$ cat config.mk
export PLATFORM = ihp-sg13g2
export DESIGN_NAME = instruction_sequencer
export DESIGN_NICKNAME = d
export VERILOG_FILES = /design/src/rtl/instruction_sequencer_pkg.sv /design/src/rtl/instr_buffer.sv /design/src/rtl/instruction_sequencer.sv
export SDC_FILE = /design/constraint.sdc
export NUM_CORES = 1
export LEC_CHECK = 0
export BUFFER_PORTS_ARGS = -buffer_cell sg13g2_buf_4
export CORE_MARGIN = 25
export CORE_UTILIZATION = 43
export CTS_BUF_LIST = sg13g2_buf_8
export CTS_CLUSTER_SIZE = 6
export DETAILED_ROUTE_END_ITERATION = 6
export SETUP_SLACK_MARGIN = 0.5
export SYNTH_ARGS = -nofsm -noshare
export SYNTH_HDL_FRONTEND = slang
export SYNTH_SLANG_ARGS = --single-unit
$ cat constraint.sdc
create_clock -name clock -period 3.5 [get_ports clock]
set_input_delay 0.35 -clock clock [delete_from_list [all_inputs] [get_ports clock]]
set_output_delay 0.35 -clock clock [all_outputs]
set_load 0.005 [all_outputs]
$ cat src/rtl/instruction_sequencer_pkg.sv
// Shared definitions for the instruction sequencer: FSM encodings and the
// processor instruction width.
package instruction_sequencer_pkg;

    localparam int SEQ_DATA_W = 8;

    typedef enum logic [1:0] {
        SEQ_LOAD  = 2'd0,
        SEQ_ISSUE = 2'd1,
        SEQ_WAIT  = 2'd2,
        SEQ_HALT  = 2'd3
    } seq_state_e;

endpackage

$ cat src/rtl/instr_buffer.sv
// Program storage: DEPTH x DATA_W register array, synchronous write and
// asynchronous read. Contents are not reset.
module instr_buffer
    import instruction_sequencer_pkg::*;
#(
    parameter int DEPTH  = 16,
    parameter int ADDR_W = 4,
    parameter int DATA_W = SEQ_DATA_W
) (
    input  logic              clock,
    input  logic              we,
    input  logic [ADDR_W-1:0] waddr,
    input  logic [DATA_W-1:0] wdata,
    input  logic [ADDR_W-1:0] raddr,
    output logic [DATA_W-1:0] rdata
);

    logic [DEPTH-1:0][DATA_W-1:0] mem;

    for (genvar i = 0; i < DEPTH; i++) begin : g_slot
        always_ff @(posedge clock) begin
            if (we && (waddr == ADDR_W'(i))) mem[i] <= wdata;
        end
    end

    assign rdata = mem[raddr];

endmodule

$ cat src/rtl/instruction_sequencer.sv
// Feeds the processor's instruction port from a loaded program buffer, one
// instruction per completion handshake, halting after the last one.
module instruction_sequencer
    import instruction_sequencer_pkg::*;
#(
    parameter int DEPTH  = 16,
    parameter int ADDR_W = 4,
    parameter int DATA_W = SEQ_DATA_W
) (
    input  logic              clock,
    input  logic              resetnot,
    input  logic              clear,
    input  logic              wr_en,
    input  logic [DATA_W-1:0] wr_data,
    input  logic              run,
    input  logic              step_done,
    output logic [DATA_W-1:0] instruction,
    output logic              instr_valid,
    output logic [ADDR_W-1:0] pc,
    output logic [ADDR_W:0]   count,
    output logic              full,
    output logic              empty,
    output logic              overflow,
    output logic              halted,
    output logic [1:0]        state
);

    localparam logic [ADDR_W:0] FULL_CNT = (ADDR_W+1)'(DEPTH);

    seq_state_e        state_q, state_d;
    logic [ADDR_W-1:0] pc_q, pc_d;
    logic [ADDR_W:0]   count_q, count_d;
    logic [DATA_W-1:0] instr_q, instr_d;
    logic              ovf_q, ovf_d;
    logic              we, load_instr;
    logic [ADDR_W-1:0] waddr, raddr;
    logic [DATA_W-1:0] rdata;

    assign waddr = count_q[ADDR_W-1:0];
    assign raddr = pc_d;

    instr_buffer #(
        .DEPTH  (DEPTH),
        .ADDR_W (ADDR_W),
        .DATA_W (DATA_W)
    ) u_buf (
        .clock (clock),
        .we    (we),
        .waddr (waddr),
        .wdata (wr_data),
        .raddr (raddr),
        .rdata (rdata)
    );

    always_ff @(posedge clock or negedge resetnot) begin
        if (!resetnot) begin
            state_q <= SEQ_LOAD;
            pc_q    <= '0;
            count_q <= '0;
            instr_q <= '0;
            ovf_q   <= 1'b0;
        end else begin
            state_q <= state_d;
            pc_q    <= pc_d;
            count_q <= count_d;
            instr_q <= instr_d;
            ovf_q   <= ovf_d;
        end
    end

    always_comb begin
        state_d    = state_q;
        pc_d       = pc_q;
        count_d    = count_q;
        ovf_d      = ovf_q;
        we         = 1'b0;
        load_instr = 1'b0;
        if (clear) begin
            state_d = SEQ_LOAD;
            pc_d    = '0;
            count_d = '0;
            ovf_d   = 1'b0;
        end else begin
            case (state_q)
                SEQ_LOAD: begin
                    if (wr_en) begin
                        if (count_q != FULL_CNT) begin
                            we      = 1'b1;
                            count_d = count_q + 1'b1;
                        end else begin
                            ovf_d = 1'b1;
                        end
                    end
                    // run sees the post-write count so a same-cycle write is included
                    if (run && (count_d != '0)) begin
                        pc_d       = '0;
                        state_d    = SEQ_ISSUE;
                        load_instr = 1'b1;
                    end
                end
                SEQ_ISSUE: state_d = SEQ_WAIT;
                SEQ_WAIT: begin
                    if (step_done) begin
                        if (({1'b0, pc_q} + 1'b1) == count_q) begin
                            state_d = SEQ_HALT;
                        end else begin
                            pc_d       = pc_q + 1'b1;
                            state_d    = SEQ_ISSUE;
                            load_instr = 1'b1;
                        end
                    end
                end
                SEQ_HALT: begin
                    if (run) begin
                        pc_d       = '0;
                        state_d    = SEQ_ISSUE;
                        load_instr = 1'b1;
                    end
                end
            endcase
        end
    end

    // Forward the write data when the slot being fetched is written this cycle
    always_comb begin
        instr_d = instr_q;
        if (load_instr) instr_d = (we && (waddr == raddr)) ? wr_data : rdata;
    end

    assign instruction = instr_q;
    assign instr_valid = (state_q == SEQ_ISSUE);
    assign pc          = pc_q;
    assign count       = count_q;
    assign full        = (count_q == FULL_CNT);
    assign empty       = (count_q == '0);
    assign overflow    = ovf_q;
    assign halted      = (state_q == SEQ_HALT);
    assign state       = state_q;

endmodule
# [Word-level counts from Yosys, hierarchy flattened]
# Index checks and enable logic that the tools add are counted.
[op_classes] magnitude_cmp=1 eq_ne=26 mux=35 n_reduce_logical=26 add_sub_neg=3
[op_table] op="binary-select mux 8 bit (select 4 bit)" n=1
[op_table] op="== test 4 bit, second input constant" n=8
[op_table] op="2-to-1 mux 5 bit" n=6
[op_table] op="2-to-1 mux 4 bit" n=5
[op_table] op="logical AND 1 bit" n=18
[op_table] op="== test 4 x 3 -> 1 bit, second input constant" n=4
[op_table] op="2-to-1 mux 8 bit" n=2
[op_table] op="2-to-1 mux 1 bit" n=13
[op_table] op="case mux 4 bit (3 select lines)" n=1
[op_table] op="2-to-1 mux 2 bit" n=5
[op_table] op="!= test 3 bit, second input constant" n=3
[op_table] op="== test 4 x 2 -> 1 bit, second input constant" n=2
[op_table] op="case mux 2 bit (4 select lines)" n=1
[op_table] op="AND reduction 3 bit" n=2
[op_table] op="adder 4 x 1 -> 5 bit, second input constant" n=1
[op_table] op="adder 5 x 1 -> 5 bit, second input constant" n=1
[op_table] op="== test 5 bit" n=1
[op_table] op="== test 5 bit, second input constant" n=1
[op_table] op="logical NOT 5 bit" n=1
[op_table] op="< comparator 4 x 5 -> 1 bit, second input constant" n=1
[op_table] op="!= test 5 bit, second input constant" n=1
[op_table] op="nonzero test 5 bit" n=1
[op_table] op="adder 4 x 1 -> 4 bit, second input constant" n=1
[op_table] op="== test 2 bit, second input constant" n=2
[op_table] op="other kinds (8)" n=9
[totals] elab_cells=112 out_inout_bits=24 reg_bits=148

# [Depth between registers and ports, before layout]
# Gate-level depths: netlist (run 1).
[logic_depth] word_depth=13 depth_mapped=15

# [Hierarchy]
# Synthesis (run 1) repeated with hierarchy kept, for this count alone.
[hier_totals] cells_unflattened=566 hier_area_um2=13443.7
[modules_own_cells] mod="instr_buffer" seq_area_each_um2=6270.6 n_inst=1 cells_per_inst=386 area_each_um2=10927.5
[modules_own_cells] mod="instruction_sequencer" seq_area_each_um2=979.8 n_inst=1 cells_per_inst=180 area_each_um2=2516.2

# [Worst setup path before layout (run 1)]
# No wires, ideal clock.
[synth_timing] kind="input to register" from="in wr_en" to="reg instr_q[6] (netlist: instruction[6])" setup_slack_ns=1.686 stages=12 arrival_time_ns=1.691 setup_ns=0.123 path_cell_list="and4_1 a221oi_1 a22oi_1 a21o_1 buf_4 a22oi_1 buf_1 buf_4 mux2_1 a22oi_1 nand4_1 nand3_1"
[synth_via] elab_chain_len=11
[synth_lines] element="from (decl)" line_no="instruction_sequencer.sv:13" source="input logic wr_en,"
[synth_lines] element="2-to-1 mux 5 bit" line_no="instruction_sequencer.sv:86" source="if (wr_en) begin"
[synth_lines] element="2-to-1 mux 5 bit" line_no="instruction_sequencer.sv:84" source="case (state_q)"
[synth_lines] element="2-to-1 mux 5 bit" line_no="instruction_sequencer.sv:78" source="if (clear) begin"
[synth_lines] element="nonzero test 5 bit" line_no="instruction_sequencer.sv:95" source="if (run && (count_d != '0)) begin"
[synth_lines] element="logical AND 1 bit" line_no="instruction_sequencer.sv:95"
[synth_lines] element="2-to-1 mux 4 bit" line_no="instruction_sequencer.sv:95"
[synth_lines] element="case mux 4 bit (3 select lines)" line_no="instruction_sequencer.sv:84"
[synth_lines] element="2-to-1 mux 4 bit" line_no="instruction_sequencer.sv:78"
[synth_lines] element="binary-select mux 8 bit (select 4 bit) / == test 4 bit (equally long branches)" line_no="instr_buffer.sv:26, instruction_sequencer.sv:127"
[synth_lines] element="2-to-1 mux 8 bit (not written as such) / logical AND 1 bit (equally long branches)" line_no="instr_buffer.sv:26, instruction_sequencer.sv:127"
[synth_lines] element="2-to-1 mux 8 bit" line_no="instruction_sequencer.sv:127" source="if (load_instr) instr_d = (we && (waddr == raddr)) ? wr_data : rdata;"
[synth_lines] element="to (signal assigned)" line_no="instruction_sequencer.sv:66" source="instr_q <= instr_d;"
[synth_lines] element="to (decl)" line_no="instruction_sequencer.sv:33" source="logic [DATA_W-1:0] instr_q, instr_d;"
# Parallel ways exist; a longest one is shown, timed or not. The select of a mux whose other input is x is not followed.
# A chain may end at the register's enable or synchronous reset.

# [Final worst setup path (run 1)]
[layout_timing] from="reg pc_q[2] (netlist: pc[2])" to="reg instr_q[7] (netlist: instruction[7])"
[layout_via] elab_chain_len=9
[layout_lines] element="from (decl)" line_no="instruction_sequencer.sv:31" source="logic [ADDR_W-1:0] pc_q, pc_d;"
[layout_lines] element="from (signal assigned)" line_no="instruction_sequencer.sv:64" source="pc_q <= pc_d;"
[layout_lines] element="adder 4 x 1 -> 5 bit" line_no="instruction_sequencer.sv:104" source="if (({1'b0, pc_q} + 1'b1) == count_q) begin"
[layout_lines] element="== test 5 bit" line_no="instruction_sequencer.sv:104"
[layout_lines] element="2-to-1 mux 4 bit" line_no="instruction_sequencer.sv:104"
[layout_lines] element="2-to-1 mux 4 bit" line_no="instruction_sequencer.sv:103" source="if (step_done) begin"
[layout_lines] element="case mux 4 bit (3 select lines)" line_no="instruction_sequencer.sv:84"
[layout_lines] element="2-to-1 mux 4 bit" line_no="instruction_sequencer.sv:78"
[layout_lines] element="binary-select mux 8 bit (select 4 bit) / == test 4 bit (equally long branches)" line_no="instr_buffer.sv:26, instruction_sequencer.sv:127"
[layout_lines] element="2-to-1 mux 8 bit (not written as such) / logical AND 1 bit (equally long branches)" line_no="instr_buffer.sv:26, instruction_sequencer.sv:127"
[layout_lines] element="2-to-1 mux 8 bit" line_no="instruction_sequencer.sv:127"
# Parallel ways exist; a longest one is shown, timed or not. The select of a mux whose other input is x is not followed.

==> results of run 1 <==
-- power breakdown --
part	switching (W)	total, W	internal (W)
combinational	0.000164	0.000377	0.000213
clock	0.000547	0.00158	0.00103
sequential	0.0000710	0.00259	0.00252
-- synthesized netlist by cell type (all sizes together) --
cell type and n:
a21o 12, a21oi 16, a221oi 3, a22oi 12, and2 11, and3 3
and4 3, buf 69, dfrbpq 148, inv 14, mux2 149, mux4 7
nand2 21, nand2b 7, nand3 19, nand3b 3, nand4 20, nor2 60
nor2b 40, nor3 4, nor4 3, o21ai 41, or2 32, or3 1
tiehi 1, xnor2 7, xor2 2
-- worst reg2reg max path, delay by kind of cell (launching register included) --
kind / cells / stage delay, ns
mux: 1 / 0.14
simple gates: 4 / 0.45
compound gates: 4 / 0.74
buf+inv: 5 / 0.96
flops: 1 / 0.18
-- cell families (layout without fill, tap and decap cells) --
| family | count (synthesis) | count (layout) | share of synthesized area |
|---|---|---|---|
| AO/OA/AOI/OAI | 84 | 84 | 0.0611 |
| AND/OR/NAND/NOR | 227 | 227 | 0.146 |
| flip-flops | 148 | 148 | 0.519 |
| multiplexers | 156 | 156 | 0.213 |
| XOR/XNOR | 9 | 9 | 0.00935 |
| buffers and inverters | 83 | 171 | 0.0518 |
| other | 1 | 128 | 0.000519 |
-- routing by layer --
layer | routed length, µm | up-vias | global-route usage
Metal1 | - | 2873 | -
Metal2 | 14000 | 2498 | 0.168
Metal3 | 12400 | 115 | 0.116
Metal4 | 720 | 3 | 0
Metal5 | 28 | - | 0
-- flip-flops by register name, summed over array words and instances, names as in the netlist --
name         cells
state            2
pc               4
instruction      8
overflow         1
count            5
u_buf.mem      128
-- cell type report --
class                           instances  area (µm²)  share of cell area
Sequential cell                       148        7250               0.441
Tie cell                              128         929              0.0565
Timing Repair Buffer                   96         967              0.0588
Clock buffer                           49        1160              0.0703
Multi-Input combinational cell        476        5990               0.364
Inverter                               14        76.2             0.00464
Clock inverter                         12        65.3             0.00397
-- worst max path at each step --
stage	depth (start not counted)	endpoint	slack (ns)	from
after floorplan	12	instruction[6]$_DFFE_PN0P_	1.69	wr_en
after global placement	13	instruction[7]$_DFFE_PN0P_	1.03	pc[3]$_DFF_PN0_
after detailed placement	13	instruction[7]$_DFFE_PN0P_	0.95	pc[3]$_DFF_PN0_
after CTS	13	instruction[7]$_DFFE_PN0P_	0.93	pc[3]$_DFF_PN0_
after global routing	14	instruction[7]$_DFFE_PN0P_	0.69	pc[2]$_DFF_PN0_
final	14	instruction[7]$_DFFE_PN0P_	0.92	pc[2]$_DFF_PN0_
-- metrics by stage --
| step | instance area, µm² | hold slack (ns) | worst slack, ns | instances |
|---|---|---|---|---|
| after global placement | 15200 | 0.279 | 1.03 | 862 |
| final | 16400 | 0.229 | 0.919 | 923 |
| after floorplan | 14900 | 0.269 | 1.69 | 835 |
| after detailed placement | 15200 | 0.284 | 0.955 | 862 |
| after CTS | 16400 | 0.207 | 0.935 | 923 |
| after global routing | 16400 | 0.195 | 0.688 | 923 |
==> impl_results.md, run 1 <==
- Final period utilization: 0.737
- Ys Warns: 1
- Initial antenna violation count: 0
- H-Tree Depth: 5
- CP endpoint kind: register
- Max incr delay on CP: 0.33 ns
- Grt ovf: 0
- GRT Total Usage: 0.0697
- Routability congestion estimate: 0.490
- Hpwl dp: a little over 20 mm
- Height of the die: roughly 230 µm
- DRT iter0 DRCs: 270
- Post-synth top area cell: dfrbpq_1
- Min-delay worst type: in -> async
- Area contributors post-synth: dfrbpq_1, mux2_1, nor2_1, buf_1, o21ai_1
- TritonCTS clock tree: done
- Layout area overhead: 17.6%
- R2r endpoint: instruction[7]$_DFFE_PN0P_
- Total wire length: about 27 mm
- CTS sink cnt: around 150
- Via Count: between 5,000 and 6,000
- Crit-path cells: buf_1, nand2b_1, mux2_1, o21ai_1, buf_1, a21oi_1, a22oi_1, buf_1, buf_1, buf_1, nor2_1, o21ai_1, nand4_1, nand3_1
- Power per Cell Area: 277 mW/mm²
- Critical path buffers and inverters: 5
- Syn Inst Count: a little over 700
- Vias in the first global route: 5,775
- Top cell type's share of synthesized area: 0.519
- Max-cap violation count: 0
- # hold bufs at CTS: 0
- Port buffer count: 37
- Most common cell after layout, fill and taps aside: mux2_1
- Total power: 0.00455 W
- Peak VDD IR: between 5 and 6 mV
- Syn_area_per_cell: approximately 20 µm²
- Fraction of layout cells with a size suffix above 1: 0.103
- Diodes inserted: 0
- Core Box Area: ~0.032 mm²
- Max clock buf depth: 3
- Die area: roughly 0.053 mm²
- Pleak: about 1100 nW
- Syn Std Cell Area: around 0.014 mm²
- Failing checks: fanout limit
- CTS Root Cell: buf_8
- Clk slew on worst S/H paths: roughly 0.030 ns
- Io pins: 38
- Fill cells: around 1,800
- CP arrival: around 2.8 ns
- WS Path Type: reg -> reg
- Final net count: 927
- Drt wl/cell: approximately 29 µm
- Hold Vio Cnt, Final: 0
- RR Startpoint: pc[2]$_DFF_PN0_
- Postcts setup bufs: 0
- Global-route wire length before repair: a little over 40 mm
- Post-synthesis cell type count: 37
- Clk_skew: 0.00674 ns
- CTS Buf Count: 49
- Die Wd: roughly 230 µm
- Drt pass-1 iters: 4
- Yosys reg bits: 148
- Unrepaired setup endpoints after global routing: no
- Sequential-to-total area share from yosys stat: 0.519
- Critical-path top delay cell: a22oi_1
- R2R Setup Slk: 0.92 ns
- Cell family contributing the most delay on the critical path: buffers and inverters
- Reg2Reg Depth: 14
- Worst slew pin tran: around 0.81 ns
- Crit start category: register
- Row count: between 40 and 50
- Tap Count: 0
- Initial Util: 0.438
- Status: finished with violations
- Max-fanout violation count: 1
- Final core utilization: 0.515
- Setup-failing EPs final: 0
- Worst-Skew Late Latency: 0.30 ns
- Max Clk Rate: just under 0.4 GHz
- Mean number of vias per cell: a little under 6
- Critical path peak fanout: 8
- Antenna Nets Post-Route: 0
- Residual DRC: 0
- Setup TNS Final: 0 ns
- Req. time, crit path: about 3.7 ns
- Worst path most repeated cell: buf_1
- Most frequent cells in the layout: mux2_1, dfrbpq_1, tiehi
- Post-CTS sizing: 0
- Max_slew headroom: 0.675
- Slew Viols, Final: 0
- Largest net degree at the start of global routing: 17
- Post-layout minimum cycle time: between 2 and 3 ns
No activity file was read; power rests on OpenSTA's default activity.
==> inputs of run 2 (changes only) <==
==> constraint.sdc (replaced) <==
create_clock -name clock -period 2.07 [get_ports clock]
set_input_delay 0.207 -clock clock [delete_from_list [all_inputs] [get_ports clock]]
set_output_delay 0.207 -clock clock [all_outputs]
set_load 0.005 [all_outputs]
==> impl_results.md, run 2 (synthesis gave the netlist of run 1 again) <==
- Die Wd: 230 µm
- CTS Buf Count: 49
- Fill cells: approximately 1,700
- Wl on Metal2: 14.2 mm
- Post-layout minimum cycle time: approximately 1.9 ns
- Req. time, crit path: approximately 2.3 ns
- Inst Count DP: 885
- Metal3 wire length: between 10 and 15 mm
- Die area: 0.0530 mm²
- Routability congestion estimate: a little under 0.5
- Residual DRC: 0
- Critical path peak fanout: 8
- Initial antenna violation count: 0
- Via Count: 5,750
- DRT iter0 DRCs: about 340
- Total wire length: ~28 mm
- Max_slew headroom: 0.824
- TritonCTS clock tree: done
- H-Tree Depth: 5
- Peak VDD IR: 7.51 mV
- Drt pass-1 iters: 5
- Number of flip-flops in the largest register: 128
- Crit start category: register
- Hpwl dp: between 15 and 20 mm
- Worst slew pin tran: around 0.44 ns
- Highest Signal Layer: Metal4
- Slew Viols, Final: 0
- Fraction of layout cells with a size suffix above 1: 0.163
- WS Path Type: reg -> reg
- Unrepaired setup endpoints after global routing: yes
- Max clock buf depth: 3
- Hold Vio Cnt, Final: 0
- CP arrival: 2.10 ns
- Drt wl/cell: about 28 µm
- Max-fanout violation count: 1
- Tap Count: 0
- Row count: 47
- Status: finished with violations
- CP endpoint kind: register
- Max-cap violation count: 0
- Io pins: 38
- Initial Util: 0.438
- CTS Root Cell: buf_8
- Most common cell after layout, fill and taps aside: mux2_1
- Layout area overhead: 24.1%
- Mean number of vias per cell: about 5.9
- Clk slew on worst S/H paths: roughly 0.03 ns
- Largest register by flop count: u_buf.mem
- Core Box Area: ~0.032 mm²
- Final period utilization: 0.929
- Post-route insts no fill: roughly 980
- Most frequent cells in the layout: mux2_1, dfrbpq_1, tiehi
- Worst-Skew Late Latency: 0.31 ns
- Min Hold Slack: 0.0826 ns
- CTS sink cnt: 148
- Vias in the first global route: approximately 6,000
- Global-route wire length before repair: about 42 mm
- Diodes inserted: 0
- Min-delay worst type: in -> reg
- Height of the die: roughly 230 µm
- Antenna Nets Post-Route: 0
- Clk_skew: just under 0.008 ns
- Power per Cell Area: 447 mW/mm²
- Setup-failing EPs final: 0
- Port buffer count: 37
- Failing checks: fanout limit
- Pleak: between 1000 and 1500 nW
- Largest net degree at the start of global routing: 17
- Max Clk Rate: ~0.52 GHz
- Metal4 WL: slightly below 800 µm
- Final net count: 986
- Grt ovf: 0
- GRT Total Usage: 0.0706
-- run 2: cell count changes in the layout (fill, tap and decap cells not counted), moves of 3 or more --
cell,change
dfrbpq_1,-9
a21oi_1,-3
buf_8,+16
dfrbpq_2,+9
a21oi_2,+3
buf_2,+13
buf_1,+16
buf_4,+13
-- run 2: worst paths after layout --
check | startpoint | cells after the start | slack [ns] | to
setup / recovery | count[3]$_DFFE_PN0P_ | 13 | 0.15 | instruction[2]$_DFFE_PN0P_
hold / removal | wr_data[6] | 3 | 0.08 | u_buf.mem[54]$_DFFE_PP_
setup reg to reg | count[3]$_DFFE_PN0P_ | 13 | 0.15 | instruction[2]$_DFFE_PN0P_
hold reg to reg | overflow$_DFFE_PN0P_ | 2 | 0.29 | overflow$_DFFE_PN0P_
max in group asynchronous | resetnot | 2 | 1.60 | state[0]$_DFFE_PN0P_
min in group asynchronous | resetnot | 1 | 0.14 | instruction[0]$_DFFE_PN0P_
-- run 2: power breakdown --
| group | internal [W] | switching, W |
|---|---|---|
| combinational | 0.000385 | 0.000303 |
| sequential | 0.00427 | 0.000129 |
| clock | 0.00175 | 0.000916 |
-- run 2: per-layer routing --
layer   track usage  up-vias
Metal5            0        -
Metal4     0.000167        0
Metal3        0.117      128
Metal2        0.171     2635
Metal1            -     2987
-- run 2: repair_timing --
action | in CTS | in global routing
hold buffers | 0 | 0
setup buffers | 27 | 9
cloned | 0 | 0
pin swaps | 17 | 26
setup endpoints to repair | 71 | 113
gates resized for setup | 36 | 40
-- run 2: critical path: stages (launching register included) --
cell and delay, ns:
dfrbpq_2 0.21, buf_8 0.08, nor4_2 0.04, a221oi_1 0.25
a22oi_1 0.16, a21o_1 0.15, a22oi_1 0.18, buf_8 0.15
buf_8 0.08, buf_16 0.07, mux2_1 0.10, or2_1 0.07
nand4_1 0.18, nand3_1 0.08
-- run 2: through the flow --
stage               utilization  cell area [µm²]  setup slack, ns  power [W]  setup TNS [ns]
CTS                       0.534            17000            0.219    0.00776               0
floorplan                     -            15000            0.377    0.00480               0
finish                    0.544            17300            0.147    0.00775               0
detailed placement        0.484            15500          -0.0138    0.00508         -0.0179
global placement          0.484            15500          0.00589    0.00507               0
global route              0.544            17300           0.0744    0.00801               0
-- run 2: final cells by class --
class	instances	area [µm²]	share of cell area
Sequential cell	148	7270	0.419
Inverter	14	76.2	0.00439
Clock buffer	49	1160	0.0666
Timing Repair Buffer	155	1810	0.105
Multi-Input combinational cell	476	6040	0.348
Tie cell	128	929	0.0536
Clock inverter	12	65.3	0.00377
==> inputs of run 3 (changes only) <==
--- a/config.mk
+++ b/config.mk
@@ -14,4 +14,5 @@
 export SETUP_SLACK_MARGIN = 0.5
 export SYNTH_ARGS = -nofsm -noshare
 export SYNTH_HDL_FRONTEND = slang
+export SYNTH_HIERARCHICAL = 1
 export SYNTH_SLANG_ARGS = --single-unit
==> impl_results.md, run 3 <==
- Status: finished with violations
- Failing checks: fanout limit, setup timing
- Mean number of vias per cell: roughly 6.1
- Primary FF master, synth: dfrbpq_1
- Most common cell after layout, fill and taps aside: dfrbpq_1
- CTS Buf Count: slightly below 50
- Pleak: 969 nW
- Clk_skew: just under 0.009 ns
- Global-route wire length before repair: about 40 mm
- Hold Vio Cnt, Final: 0
- Drt pass-1 iters: 4
- Max Clk Rate: ~0.45 GHz
- Max-cap violation count: 0
- Most frequent cells in the layout: dfrbpq_1, tiehi, mux2_1
- Max_slew headroom: 0.896
- Setup-failing EPs final: 8
- Fill cells: ~1,500
- Crit start category: register
- Req. time, crit path: 2.25 ns
- Unrepaired setup endpoints after global routing: yes
- CP endpoint kind: register
- Die Wd: about 230 µm
- Layout area overhead: 29.0%
- Hold Crit Depth: 2
- GRT Total Usage: 0.0692
- Highest Signal Layer: Metal5
- Syn Std Cell Area: 0.0134 mm²
- Place WS: -0.167 ns
- WS Path Type: reg -> reg
- Row count: 46
- Syn Inst Count: ~570
- Max clock buf depth: 3
- Height of the die: between 200 and 250 µm
- Metal3 wire length: roughly 12 mm
- Hpwl dp: approximately 19 mm
- Antenna Nets Post-Route: 0
- Sequential share of power: 0.555
- CTS Root Cell: buf_8
- Residual DRC: 0
- Number of flip-flops in the largest register: approximately 130
- Setup TNS Final: -0.960 ns
- Post-layout minimum cycle time: roughly 2.2 ns
- CP arrival: 2.40 ns
- H-Tree Depth: 5
- Max-fanout violation count: 1
- Net Sw Frac: 0.178
- Reg2Reg Depth: 16
- TritonCTS clock tree: done
- Ys Warns: 4
- Synth cell count leaders: dfrbpq_1, mux2_1, mux4_1
- Metal4 WL: slightly above 1 mm
- Largest register by flop count: u_buf/mem
- Total wire length: approximately 27 mm
- Slew Viols, Final: 0
- Io pins: 38
- Via Count: between 5,000 and 6,000
- Diodes inserted: 0
- CTS sink cnt: 148
- Syn_area_per_cell: between 20 and 25 µm²
- Worst slew pin tran: ~0.26 ns
- Wl on Metal2: 14.2 mm
- # hold bufs at CTS: 0
- Grt ovf: 0
- Worst-Skew Late Latency: 0.31 ns
- Min-delay worst type: in -> reg
- Drt wl/cell: 31.4 µm
- Post-synth top area cell: dfrbpq_1
- Core Box Area: 0.0306 mm²
- Initial antenna violation count: 0
- Peak VDD IR: roughly 11 mV
- Clock power share: 0.338
- Critical path peak fanout: 6
- Port buffer count: 37
- Clk slew on worst S/H paths: 0.03 ns
- Logic gate share of total power: 0.107
- Sequential-to-total area share from yosys stat: 0.539
- DRT iter0 DRCs: between 200 and 300
- Final period utilization: 1.07
- Top cell type's share of synthesized area: 0.539
- Count leader, synth: dfrbpq_1
- Post-synthesis cell type count: 32
- Initial Util: 0.439
- Area contributors post-synth: dfrbpq_1, mux2_1, mux4_1, buf_8, a22oi_1
- Tap Count: 0
- Routability congestion estimate: 0.528
- Final net count: 879
- Sw power: approximately 0.0014 W
- Largest net degree at the start of global routing: 17
- Fraction of layout cells with a size suffix above 1: 0.218
- Power Internal: 0.00649 W
- Yosys reg bits: between 100 and 150
- Vias in the first global route: approximately 5,400
- Power per Cell Area: between 400 and 500 mW/mm²
- Fin worst setup slack: -0.155 ns
- Die area: 0.0514 mm²
[run 3: what timing repair did]
item | 4_1_cts | 5_1_grt
setup buffers | 16 | 25
pin swaps | 15 | 24
cloned | 0 | 0
resized for setup | 35 | 60
setup endpoints to repair | 136 | 139
[run 3: power by group through the flow]
stage / sequential, W / combinational [W] / clock [W]
finish: 0.00439 / 0.000844 / 0.00267
global route: 0.00441 / 0.000916 / 0.00282
CTS: 0.00439 / 0.000784 / 0.00269
detailed placement: 0.00442 / 0.000755 / 0
global placement: 0.00441 / 0.000752 / 0
floorplan: 0.00438 / 0.000463 / 0
[run 3: final timing paths]
check,end,slack [ns],start
max,instruction[5]$_DFFE_PN0P_,-0.15,count[1]$_DFFE_PN0P_
min,u_buf/mem[98]$_DFFE_PP_,0.12,wr_data[2]
max reg2reg,instruction[5]$_DFFE_PN0P_,-0.15,count[1]$_DFFE_PN0P_
min reg2reg,overflow$_DFFE_PN0P_,0.28,overflow$_DFFE_PN0P_
max in group asynchronous,instruction[2]$_DFFE_PN0P_,1.65,resetnot
min in group asynchronous,state[0]$_DFFE_PN0P_,0.14,resetnot
[run 3: cells by family (layout without fill, tap and decap cells)]
group,Yosys count,after routing,synth area share
flops,148,148,0.539
mux,165,165,0.271
simple gates,114,114,0.0775
compound gates,59,59,0.0442
buf+inv,73,255,0.0607
other cells,1,128,0.000540
xor+xnor,6,6,0.00648
[run 3: area by class of cell]
cell class | count | area, µm² | share of cell area
multi-input combinational | 344 | 5480 | 0.316
tie | 128 | 929 | 0.0536
clock buffer | 49 | 1160 | 0.0666
sequential | 148 | 7260 | 0.419
timing repair buffer | 179 | 2370 | 0.137
inverter | 15 | 81.6 | 0.00471
clock inverter | 12 | 65.3 | 0.00377
[run 3: per-layer routing]
metal	track usage	up-vias
Metal5	0	-
Metal1	-	2691
Metal2	0.172	2517
Metal4	0	4
Metal3	0.112	150
[run 3: per-stage QoR]
stage | instances | utilization | instance area (µm²) | power, W | hold slack (ns)
final | 875 | 0.566 | 17300 | 0.00790 | 0.116
after global routing | 875 | 0.566 | 17300 | 0.00815 | 0.0833
after CTS | 850 | 0.545 | 16700 | 0.00786 | 0.0981
after detailed placement | 773 | 0.494 | 15100 | 0.00517 | 0.279
after global placement | 773 | 0.494 | 15100 | 0.00516 | 0.275
after floorplan | 693 | - | 14500 | 0.00485 | 0.269
[run 3: critical path, stage by stage, from the launching register on]
cell and delay [ns]:
dfrbpq_2 0.22, buf_8 0.09, and4_1 0.16, a22oi_1 0.08, a22oi_1 0.23, buf_1 0.14, nand2_2 0.05, mux2_1 0.14
nor2_2 0.08, buf_8 0.10, buf_16 0.07, buf_16 0.07, mux4_1 0.30, a22oi_1 0.12, nand2_1 0.09, o21ai_1 0.07
a22oi_1 0.08
